$ cat src/rtl/downsample.sv
// downsample: receive-side I/Q boxcar decimator.
//   Averages each group of 2**RATIO_LOG2 valid sin/cos samples (round-half-up)
//   and emits one decimated pair per group with a single-cycle strobe.
// Ports:
//   clk        - system clock, rising-edge
//   rst        - asynchronous active-high reset
//   sin_in     - signed sin (I) input sample
//   cos_in     - signed cos (Q) input sample
//   input_val  - sin_in/cos_in valid this cycle
//   phase_clr  - synchronous group restart (realigns decimation phase)
//   sin_out    - averaged sin sample, held between strobes
//   cos_out    - averaged cos sample, held between strobes
//   val        - 1-cycle strobe: sin_out/cos_out updated this cycle
module downsample #(
  parameter int unsigned DATA_W     = 16,
  parameter int unsigned RATIO_LOG2 = 3
) (
  input  logic              clk,
  input  logic              rst,
  input  logic [DATA_W-1:0] sin_in,
  input  logic [DATA_W-1:0] cos_in,
  input  logic              input_val,
  input  logic              phase_clr,
  output logic [DATA_W-1:0] sin_out,
  output logic [DATA_W-1:0] cos_out,
  output logic              val
);

  generate
    if (RATIO_LOG2 < 1) begin : g_ratio_chk
      $error("downsample: RATIO_LOG2 must be >= 1");
    end
  endgenerate

  localparam int unsigned ACC_W = DATA_W + RATIO_LOG2;
  localparam logic [RATIO_LOG2-1:0] CNT_LAST = '1;
  localparam logic [RATIO_LOG2-1:0] CNT_ONE  = RATIO_LOG2'(1);

  logic [RATIO_LOG2-1:0] cnt_q;
  logic [ACC_W-1:0]      sin_acc_q, cos_acc_q;
  logic [DATA_W-1:0]     sin_out_q, cos_out_q;
  logic                  val_q;

  logic [ACC_W-1:0]      sin_ext, cos_ext;
  logic [ACC_W-1:0]      sin_sum, cos_sum;
  logic [DATA_W-1:0]     sin_avg_d, cos_avg_d;

  always_comb begin
    sin_ext = {{RATIO_LOG2{sin_in[DATA_W-1]}}, sin_in};
    cos_ext = {{RATIO_LOG2{cos_in[DATA_W-1]}}, cos_in};
    // cnt==0 starts a fresh group, so the stale accumulator is ignored.
    sin_sum = ((cnt_q == '0) ? '0 : sin_acc_q) + sin_ext;
    cos_sum = ((cnt_q == '0) ? '0 : cos_acc_q) + cos_ext;
    // (sum + 2**(R-1)) >>> R: adding half an LSB carries into the kept
    // bits exactly when bit R-1 of the sum is set.
    sin_avg_d = sin_sum[ACC_W-1:RATIO_LOG2]
              + {{(DATA_W-1){1'b0}}, sin_sum[RATIO_LOG2-1]};
    cos_avg_d = cos_sum[ACC_W-1:RATIO_LOG2]
              + {{(DATA_W-1){1'b0}}, cos_sum[RATIO_LOG2-1]};
  end

  always_ff @(posedge clk or posedge rst) begin
    if (rst) begin
      cnt_q     <= '0;
      sin_acc_q <= '0;
      cos_acc_q <= '0;
      sin_out_q <= '0;
      cos_out_q <= '0;
      val_q     <= 1'b0;
    end else begin
      val_q <= 1'b0;
      if (phase_clr) begin
        if (input_val) begin
          sin_acc_q <= sin_ext;
          cos_acc_q <= cos_ext;
          cnt_q     <= CNT_ONE;
        end else begin
          sin_acc_q <= '0;
          cos_acc_q <= '0;
          cnt_q     <= '0;
        end
      end else if (input_val) begin
        sin_acc_q <= sin_sum;
        cos_acc_q <= cos_sum;
        if (cnt_q == CNT_LAST) begin
          sin_out_q <= sin_avg_d;
          cos_out_q <= cos_avg_d;
          val_q     <= 1'b1;
          cnt_q     <= '0;
        end else begin
          cnt_q <= cnt_q + CNT_ONE;
        end
      end
    end
  end

  assign sin_out = sin_out_q;
  assign cos_out = cos_out_q;
  assign val     = val_q;

endmodule

$ cat config.mk
export PLATFORM = asap7
export DESIGN_NAME = downsample
export DESIGN_NICKNAME = d
export VERILOG_FILES = /design/src/rtl/downsample.sv
export SDC_FILE = /design/constraint.sdc
export NUM_CORES = 1
export LEC_CHECK = 0
export BUFFER_PORTS_ARGS = -buffer_cell BUFx3_ASAP7_75t_R
export CORE_MARGIN = 0.75
export CORE_UTILIZATION = 61
export CORNER = BC
export CTS_CLUSTER_SIZE = 16
export DETAILED_ROUTE_END_ITERATION = 8
export PLACE_DENSITY = 0.85
export SETUP_SLACK_MARGIN = 20.0
export SYNTH_ARGS = -nofsm -noshare
export SYNTH_HDL_FRONTEND = slang
export SYNTH_SLANG_ARGS = --single-unit
$ cat constraint.sdc
# times in ps, capacitances in fF
create_clock -name clk -period 530 [get_ports clk]
set_input_delay 0 -clock clk [delete_from_list [all_inputs] [get_ports clk]]
set_output_delay 0 -clock clk [all_outputs]
set_load 2 [all_outputs]
==> flow_results.xml, run 1 <==
<?xml version="1.0" encoding="UTF-8"?>
<metrics>
  <group name="status">
    <metric name="status" unit="">finished, final reports clean</metric>
  </group>
  <group name="run">
    <metric name="max-cap-violations" unit="">0</metric>
  </group>
  <group name="global_routing">
    <metric name="grt_first_pass_wirelength" unit="µm">3700</metric>
    <metric name="gr-total-overflow" unit="">0</metric>
    <metric name="grt_pass1_vias" unit="">7833</metric>
    <metric name="grt_max_degree" unit="">75</metric>
    <metric name="grtUsageTotal" unit="%">12.35</metric>
  </group>
  <group name="timing">
    <metric name="relSlewSlack" unit="%">24.05</metric>
    <metric name="unrepaired_setup_endpoints_after_global_routing" unit="">false</metric>
    <metric name="fin_tns_setup" unit="ps">0</metric>
    <metric name="finalHoldViolCount" unit="">0</metric>
    <metric name="setup_viol" unit="">0</metric>
    <metric name="clock.fmax" unit="GHz">2.363</metric>
    <metric name="timing.clock.skew" unit="ps">4.444</metric>
    <metric name="finalCriticalPeriod" unit="ps">423.3</metric>
    <metric name="period_share" unit="%">79.86</metric>
    <metric name="worst-slew-pin-transition" unit="ps">243.1</metric>
    <metric name="timing_max_transition_violations_final" unit="">0</metric>
  </group>
  <group name="layout">
    <metric name="final_layout_size_suffix_gt1_share" unit="%">45.33</metric>
    <metric name="nNetsFinal" unit="">1114</metric>
    <metric name="n_antenna_cell" unit="">0</metric>
    <metric name="fin_util" unit="%">72.52</metric>
    <metric name="area.sequential" unit="µm²">28.05</metric>
    <metric name="syn2layout_area_growth" unit="%">15.89</metric>
    <metric name="layout.filler_cells" unit="">928</metric>
    <metric name="multi_input_gate_area" unit="µm²">75.82</metric>
  </group>
  <group name="pwr">
    <metric name="seq_power_share" unit="%">22.7</metric>
    <metric name="internal_power" unit="µW">595.0</metric>
    <metric name="power.clock.fraction" unit="%">14.3</metric>
    <metric name="swShare" unit="%">41.37</metric>
    <metric name="static-leakage-power" unit="nW">75.79</metric>
    <metric name="power.net_switching" unit="µW">420.0</metric>
    <metric name="power.density_cell_area" unit="nW/µm²">7836</metric>
    <metric name="max-vdd-ir-drop" unit="µV">2543</metric>
    <metric name="p_comb_share" unit="%">63.0</metric>
  </group>
  <group name="floorplan">
    <metric name="placement_rows" unit="">49</metric>
    <metric name="start_util" unit="%">62.58</metric>
    <metric name="dieHeight" unit="µm">15.04</metric>
    <metric name="placeableCoreArea" unit="µm²">178.6</metric>
    <metric name="floorplan.die_area" unit="µm²">226.1</metric>
    <metric name="die_w" unit="µm">15.04</metric>
    <metric name="floorplan.io_pins" unit="">69</metric>
  </group>
  <group name="clock_network">
    <metric name="cts_root_buffer" unit="">BUFx4</metric>
    <metric name="cts_max_path_buffers" unit="">2</metric>
    <metric name="numCtsBuffers" unit="">9</metric>
    <metric name="clk_latency" unit="ps">50</metric>
    <metric name="cts.sink_count" unit="">74</metric>
    <metric name="cts_tree" unit="">done</metric>
    <metric name="htree_levels" unit="">3</metric>
    <metric name="path_clk_slew" unit="ps">19</metric>
    <metric name="cts.repair.resized" unit="">0</metric>
  </group>
  <group name="critical_path">
    <metric name="setup.worst_path.start" unit="">cnt_q[1]$_DFFE_PP0P_</metric>
    <metric name="last_element_of_the_critical_path" unit="">cos_out[11]$_DFFE_PP0P_</metric>
    <metric name="worst_r2r_endpoint" unit="">cos_out[11]$_DFFE_PP0P_</metric>
    <metric name="worst_r2r_path_cells" unit="">13</metric>
    <metric name="worst_setup_path_end_kind" unit="">flip-flop</metric>
    <metric name="worst_r2r_startpoint" unit="">cnt_q[1]$_DFFE_PP0P_</metric>
    <metric name="timing.critical_path.required" unit="ps">565</metric>
    <metric name="timing.critical_path.fanout_max" unit="">29</metric>
    <metric name="crit_path_start_kind" unit="">flip-flop</metric>
    <metric name="setup.reg_to_reg.worst_slack" unit="ps">107</metric>
    <metric name="crit_type" unit="">flip-flop to flip-flop</metric>
    <metric name="arr_time_crit_path" unit="ps">458</metric>
  </group>
  <group name="place">
    <metric name="gp_congestion" unit="">0.5866</metric>
    <metric name="io_buffer_count" unit="">68</metric>
    <metric name="detailedPlacementHpwl" unit="µm">1586</metric>
  </group>
  <group name="yosys">
    <metric name="yosys-top-cells-count" unit="">96 x AO21x1, 88 x INVx1, 75 x AND2x2</metric>
    <metric name="register_bit_count_reported_by_yosys" unit="">74</metric>
    <metric name="postSynth.topFlopCell" unit="">DFFASRHQNx1</metric>
    <metric name="netlist_instances" unit="">865</metric>
    <metric name="yosys.area.top_type" unit="">DFFASRHQNx1</metric>
    <metric name="synthSimpleGateAreaFrac" unit="%">22.67</metric>
    <metric name="mappedNetlistArea" unit="µm²">111.8</metric>
    <metric name="post-synth-top-area-fraction" unit="%">25.10</metric>
    <metric name="yosys.cell_count.top_type" unit="">AO21x1</metric>
    <metric name="synthesis.area_per_instance" unit="µm²">0.1292</metric>
    <metric name="unique_cell_type_count_in_the_yosys_netlist" unit="">42</metric>
    <metric name="synth.yosys.seq_area_share" unit="%">25.10</metric>
    <metric name="synth-adder-area-share" unit="%">1.187</metric>
    <metric name="post_synth_xor_area_fraction" unit="%">12.51</metric>
    <metric name="main_combinational_cell_family_by_area_after_synthesis" unit="">compound AO/OA/AOI/OAI gates</metric>
    <metric name="yosys_warnings" unit="">1</metric>
    <metric name="netlist_top_cells_area" unit="">DFFASRHQNx1 25%, XNOR2x2 8.5%, AO21x1 7.5%, AO31x2 6.7%, AND2x2 5.9%</metric>
    <metric name="ys_async_sr_fraction" unit="%">100.0</metric>
    <metric name="synth_compound_gate_area_share" unit="%">31.46</metric>
  </group>
  <group name="routing">
    <metric name="final_antenna_net_count" unit="">0</metric>
    <metric name="drc_errors" unit="">0</metric>
    <metric name="drt-pass1-iter-count" unit="">4</metric>
    <metric name="wl" unit="µm">2276</metric>
    <metric name="dr_total_vias" unit="">8770</metric>
    <metric name="detailedRoute.firstIterationViolations" unit="">270</metric>
    <metric name="routed_wire_length_per_instance" unit="µm">1.930</metric>
    <metric name="vias_per_cell" unit="">7.439</metric>
  </group>
  <group name="hold_path">
    <metric name="hp-class" unit="">input port to flip-flop</metric>
  </group>
</metrics>
-- cell usage in the layout (no fill, tap or decap), types with 26 or more instances in the layout --
master and n:
AO31x2 32, INVx1 87, XOR2x2 26, TIEHIx1 74
NAND2x1 66, OA21x2 40, XNOR2x2 59, DFFASRHQNx1 74
OA211x2 35, AND3x1 35, BUFx3 73, NOR2x1 30
AO21x1 96, AND2x2 75, BUFx2 104
-- timing repair --
| action | CTS | global route |
|---|---|---|
| setup endpoints to repair | 0 | 0 |
| endpoints found under the hold margin | 39 | 0 |
| hold buffers | 103 | 0 |
| setup buffers | 0 | 0 |
-- worst max-delay path: stages, from the launching register on --
cell and delay, ps:
DFFASRHQNx1 44, BUFx3 41, NAND3x1 35, NAND2x1 15, FAx1 29, OA211x2 26
OA21x2 20, XNOR2x2 30, OR2x2 20, NOR3x1 17, AND5x2 34, AND4x1 44
XOR2x2 33, AO21x1 13
-- kinds of logic after synthesis --
| group | Yosys count |
|---|---|
| AO/OA/AOI/OAI | 283 |
| AND/OR/NAND/NOR | 273 |
| buffers and inverters | 138 |
| XOR/XNOR | 87 |
| flip-flops | 74 |
| adder cells (fa/ha/maj) | 9 |
| other | 1 |
-- power by group through the flow --
stage	logic [mW]	registers [mW]	clock network (mW)
5_1_grt	0.664	0.233	0.152
6_report	0.639	0.231	0.145
3_3_place_gp	0.606	0.235	0
3_5_place_dp	0.609	0.235	0
4_1_cts	0.635	0.230	0.146
2_1_floorplan	0.542	0.230	0
-- worst min path at each step --
stage / from / endpoint / slack, ps / cells after the start
6_report: cos_in[5] / cos_acc_q[5]$_DFFE_PP0P_ / 1 / 5
5_1_grt: sin_in[15] / sin_acc_q[17]$_DFFE_PP0P_ / 0.2 / 4
4_1_cts: sin_in[11] / sin_acc_q[11]$_DFFE_PP0P_ / 0.09 / 5
3_5_place_dp: sin_in[1] / sin_acc_q[1]$_DFFE_PP0P_ / 16 / 2
3_3_place_gp: sin_in[1] / sin_acc_q[1]$_DFFE_PP0P_ / 16 / 2
2_1_floorplan: cos_in[2] / cos_acc_q[2]$_DFFE_PP0P_ / 2 / 1
-- area by class of cell --
| type | instances | share of cell area (%) |
|---|---|---|
| Tie cell | 74 | 2.499 |
| Multi-Input combinational cell | 652 | 58.53 |
| Inverter | 88 | 2.983 |
| Clock inverter | 5 | 0.3377 |
| Timing Repair Buffer | 177 | 10.84 |
| Tap cell | 98 | 2.206 |
| Sequential cell | 74 | 21.66 |
| Clock buffer | 11 | 0.9455 |
-- layer usage --
layer  routed length, µm  share of wire [%]  track usage, %  vias to the layer above
M7                     0                  0               0                        -
M6                     0                  0               0                        0
M5                    29                1.3           1.658                        2
M4                   296                 13           2.707                       42
M3                  1067                 47           24.00                      578
M2                   882                 39           31.87                     4777
M1                     -                  -               -                     3371
-- registers in the layout, summed over array words and instances (netlist names) --
signal	cells
cnt_q	3
val	1
cos_out	16
cos_acc_q	19
sin_acc_q	19
sin_out	16
-- stage by stage --
| stage | hold WS (ps) | instance area (µm²) | power (mW) | std cells | setup WS (ps) |
|---|---|---|---|---|---|
| 3_3_place_gp | 15.64 | 120.4 | 0.8404 | 1060 | 118.9 |
| 6_report | 1.477 | 129.5 | 1.015 | 1179 | 106.7 |
| 2_1_floorplan | 1.975 | 115.0 | 0.7719 | 938 | 71.67 |
| 3_5_place_dp | 15.63 | 120.4 | 0.8438 | 1060 | 114.0 |
| 4_1_cts | 0.08649 | 129.5 | 1.012 | 1179 | 109.8 |
| 5_1_grt | 0.1761 | 129.5 | 1.049 | 1179 | 93.85 |
No activity file was read; power rests on OpenSTA's default activity.
==> inputs of run 2 (changes only) <==
Settings changed: CORE_UTILIZATION 61 to 56, PLACE_DENSITY 0.85 to 0.82.
Clock period 530 ps to 380 ps, I/O delays scaled along.
==> run 2 against run 1 <==
Clock power grew 29%. Count of clock-buffer cells in the layout shrank 1. Maximum frequency grew 18%. Combinational power grew 46%. Global-route usage shrank 0.76 points. Via count grew 2.0%. Critical path depth is the same. Hold slack lost 0.44 ps. Sequential cell count is the same. Wire length grew 3.3%. Largest power group unchanged.
==> flow_results.xml, run 2 (synthesized netlist as in run 1, its figures left out) <==
<?xml version="1.0" encoding="UTF-8"?>
<metrics>
  <group name="pwr">
    <metric name="max-vdd-ir-drop" unit="µV">3271</metric>
    <metric name="post-layout-total-power" unit="mW">1.438</metric>
    <metric name="power.density_cell_area" unit="nW/µm²">10790</metric>
    <metric name="static-leakage-power" unit="nW">79.55</metric>
  </group>
  <group name="layout">
    <metric name="mostFrequentLayoutCell" unit="">BUFx2</metric>
    <metric name="instances_no_fill" unit="">1218</metric>
    <metric name="fin_util" unit="%">67.34</metric>
    <metric name="syn2layout_area_growth" unit="%">19.22</metric>
    <metric name="final_layout_size_suffix_gt1_share" unit="%">47.58</metric>
    <metric name="n_antenna_cell" unit="">0</metric>
    <metric name="postLayoutCellArea" unit="µm²">133.2</metric>
    <metric name="nNetsFinal" unit="">1147</metric>
    <metric name="top_library_cells_by_usage_in_the_layout_fill_and_taps_aside" unit="">113 x BUFx2, 94 x BUFx3, 93 x AO21x1, 87 x INVx1</metric>
    <metric name="layout.filler_cells" unit="">1072</metric>
    <metric name="reg.largest.list" unit="">cos_acc_q x19, sin_acc_q x19</metric>
  </group>
  <group name="critical_path">
    <metric name="timing.critical_path.fanout_max" unit="">8</metric>
    <metric name="setup.worst_path.start" unit="">cnt_q[0]$_DFFE_PP0P_</metric>
    <metric name="worst_r2r_startpoint" unit="">cnt_q[0]$_DFFE_PP0P_</metric>
    <metric name="crit_path_start_kind" unit="">flip-flop</metric>
    <metric name="worst_setup_path_end_kind" unit="">flip-flop</metric>
    <metric name="worst_r2r_path_cells" unit="">13</metric>
    <metric name="arr_time_crit_path" unit="ps">395</metric>
    <metric name="worst_r2r_endpoint" unit="">sin_out[14]$_DFFE_PP0P_</metric>
    <metric name="cpPeakStageDelay" unit="ps">46</metric>
    <metric name="timing.critical_path.required" unit="ps">415</metric>
    <metric name="worst_path_max_delay_cell" unit="">DFFASRHQNx1</metric>
    <metric name="setup.reg_to_reg.worst_slack" unit="ps">20</metric>
    <metric name="last_element_of_the_critical_path" unit="">sin_out[14]$_DFFE_PP0P_</metric>
    <metric name="crit_type" unit="">flip-flop to flip-flop</metric>
    <metric name="worstPathCellList" unit="">AND3x4 -&gt; OR3x1 -&gt; FAx1 -&gt; INVx1 -&gt; AO221x1 -&gt; AO21x2 -&gt; AO221x1 -&gt; AND2x2 -&gt; XNOR2x2 -&gt; AND5x2 -&gt; AND5x2 -&gt; AO31x2 -&gt; AO31x2</metric>
  </group>
  <group name="floorplan">
    <metric name="placement_rows" unit="">52</metric>
    <metric name="placeableCoreArea" unit="µm²">197.9</metric>
    <metric name="dieHeight" unit="µm">15.63</metric>
    <metric name="start_util" unit="%">56.48</metric>
    <metric name="floorplan.io_pins" unit="">69</metric>
    <metric name="die_w" unit="µm">15.63</metric>
    <metric name="floorplan.die_area" unit="µm²">244.2</metric>
  </group>
  <group name="routing">
    <metric name="dr_total_vias" unit="">8947</metric>
    <metric name="routed_wire_length_per_instance" unit="µm">1.930</metric>
    <metric name="wl_m3" unit="µm">1145</metric>
    <metric name="routedLengthm2" unit="µm">910</metric>
    <metric name="wl_m4" unit="µm">255</metric>
    <metric name="wl" unit="µm">2351</metric>
    <metric name="vias_per_cell" unit="">7.346</metric>
    <metric name="detailedRoute.firstIterationViolations" unit="">205</metric>
    <metric name="drc_errors" unit="">0</metric>
    <metric name="final_antenna_net_count" unit="">0</metric>
    <metric name="drt-pass1-iter-count" unit="">4</metric>
  </group>
  <group name="global_routing">
    <metric name="gr-total-overflow" unit="">0</metric>
    <metric name="grt_pass1_vias" unit="">7862</metric>
    <metric name="grt_max_degree" unit="">75</metric>
    <metric name="grt_first_pass_wirelength" unit="µm">3727</metric>
    <metric name="grtUsageTotal" unit="%">11.59</metric>
  </group>
  <group name="place">
    <metric name="dpl-instance-area" unit="µm²">121.9</metric>
    <metric name="io_buffer_count" unit="">68</metric>
    <metric name="dp_worst_setup_slack" unit="ps">21.76</metric>
    <metric name="gp_congestion" unit="">0.5779</metric>
    <metric name="detailedPlacementHpwl" unit="µm">1665</metric>
    <metric name="post-place-cells" unit="">1077</metric>
  </group>
  <group name="timing">
    <metric name="period_share" unit="%">94.70</metric>
    <metric name="post_route_setup_slack" unit="ps">20.15</metric>
    <metric name="worst-slew-pin-transition" unit="ps">254.4</metric>
    <metric name="finalHoldViolCount" unit="">0</metric>
    <metric name="clock.fmax" unit="GHz">2.779</metric>
    <metric name="fin_hold_ws" unit="ps">1.039</metric>
    <metric name="timing.clock.skew" unit="ps">4.677</metric>
    <metric name="unrepaired_setup_endpoints_after_global_routing" unit="">true</metric>
    <metric name="setup_viol" unit="">0</metric>
    <metric name="timing_max_transition_violations_final" unit="">0</metric>
    <metric name="fin_tns_setup" unit="ps">0</metric>
    <metric name="relSlewSlack" unit="%">20.51</metric>
    <metric name="finalCriticalPeriod" unit="ps">359.9</metric>
  </group>
  <group name="clock_network">
    <metric name="cts_tree" unit="">done</metric>
    <metric name="cts.sink_count" unit="">74</metric>
    <metric name="htree_levels" unit="">3</metric>
    <metric name="cts_max_path_buffers" unit="">2</metric>
    <metric name="clk_latency" unit="ps">50</metric>
    <metric name="numCtsBuffers" unit="">9</metric>
    <metric name="cts_root_buffer" unit="">BUFx4</metric>
    <metric name="path_clk_slew" unit="ps">21</metric>
  </group>
  <group name="run">
    <metric name="max-cap-violations" unit="">0</metric>
  </group>
  <group name="status">
    <metric name="status" unit="">finished, final reports clean</metric>
  </group>
  <group name="hold_path">
    <metric name="hp-class" unit="">input port to flip-flop</metric>
  </group>
</metrics>
==> run 2: changes by cell type in the layout (fill, tap and decap cells not counted), sizes merged <==
cell / delta
BUF: +32
INV: +1
==> run 2: worst min-delay path by stage <==
stage,start,endpoint,slack (ps),cells past startpoint
after global placement,sin_in[1],sin_acc_q[1]$_DFFE_PP0P_,16,2
after detailed placement,sin_in[1],sin_acc_q[1]$_DFFE_PP0P_,16,2
after floorplan,cos_in[2],cos_acc_q[2]$_DFFE_PP0P_,2,1
after CTS,sin_in[2],sin_acc_q[2]$_DFFE_PP0P_,0.2,5
final,cos_in[5],cos_acc_q[5]$_DFFE_PP0P_,1,5
after global routing,cos_in[5],cos_acc_q[5]$_DFFE_PP0P_,0.09,5
==> run 2: where the power goes <==
part	internal, mW	switching [mW]
registers	0.279	0.0418
clock network	0.0697	0.117
logic	0.491	0.439
==> run 2: area by class of cell <==
type / count / area, µm² / area share (%)
clock buffer: 10 / 0.9914 / 0.7441
clock inverter: 6 / 0.5103 / 0.3830
inverter: 88 / 3.864 / 2.900
multi-input combinational: 652 / 76.24 / 57.22
sequential: 74 / 28.05 / 21.05
tap: 104 / 3.033 / 2.276
tie: 74 / 3.237 / 2.429
timing repair buffer: 210 / 17.32 / 13.00
==> run 2: timing repair <==
action,4_1_cts,5_1_grt
setup buffers,0,13
pin swaps,1,11
hold endpoints to repair,40,4
endpoints found under the setup margin,3,9
resized for setup,3,7
hold buffers,108,4
==> run 2: critical path, delay by kind of cell (launching register included) <==
family | cells | cell delay [ps]
and+or+nand+nor | 5 | 130
buffers and inverters | 1 | 14
adders and majority gates | 1 | 28
xor gates and xnor gates | 1 | 22
AOI/OAI and AO/OA | 5 | 103
DFF | 1 | 46
==> run 2: per-layer routing <==
metal,up-vias,GRT usage (%),part of all wire (%)
M6,0,0,0
M2,4885,29.27,39
M7,-,0,0
M5,0,1.969,1.7
M1,3437,-,-
M4,49,2.375,11
M3,576,22.93,49
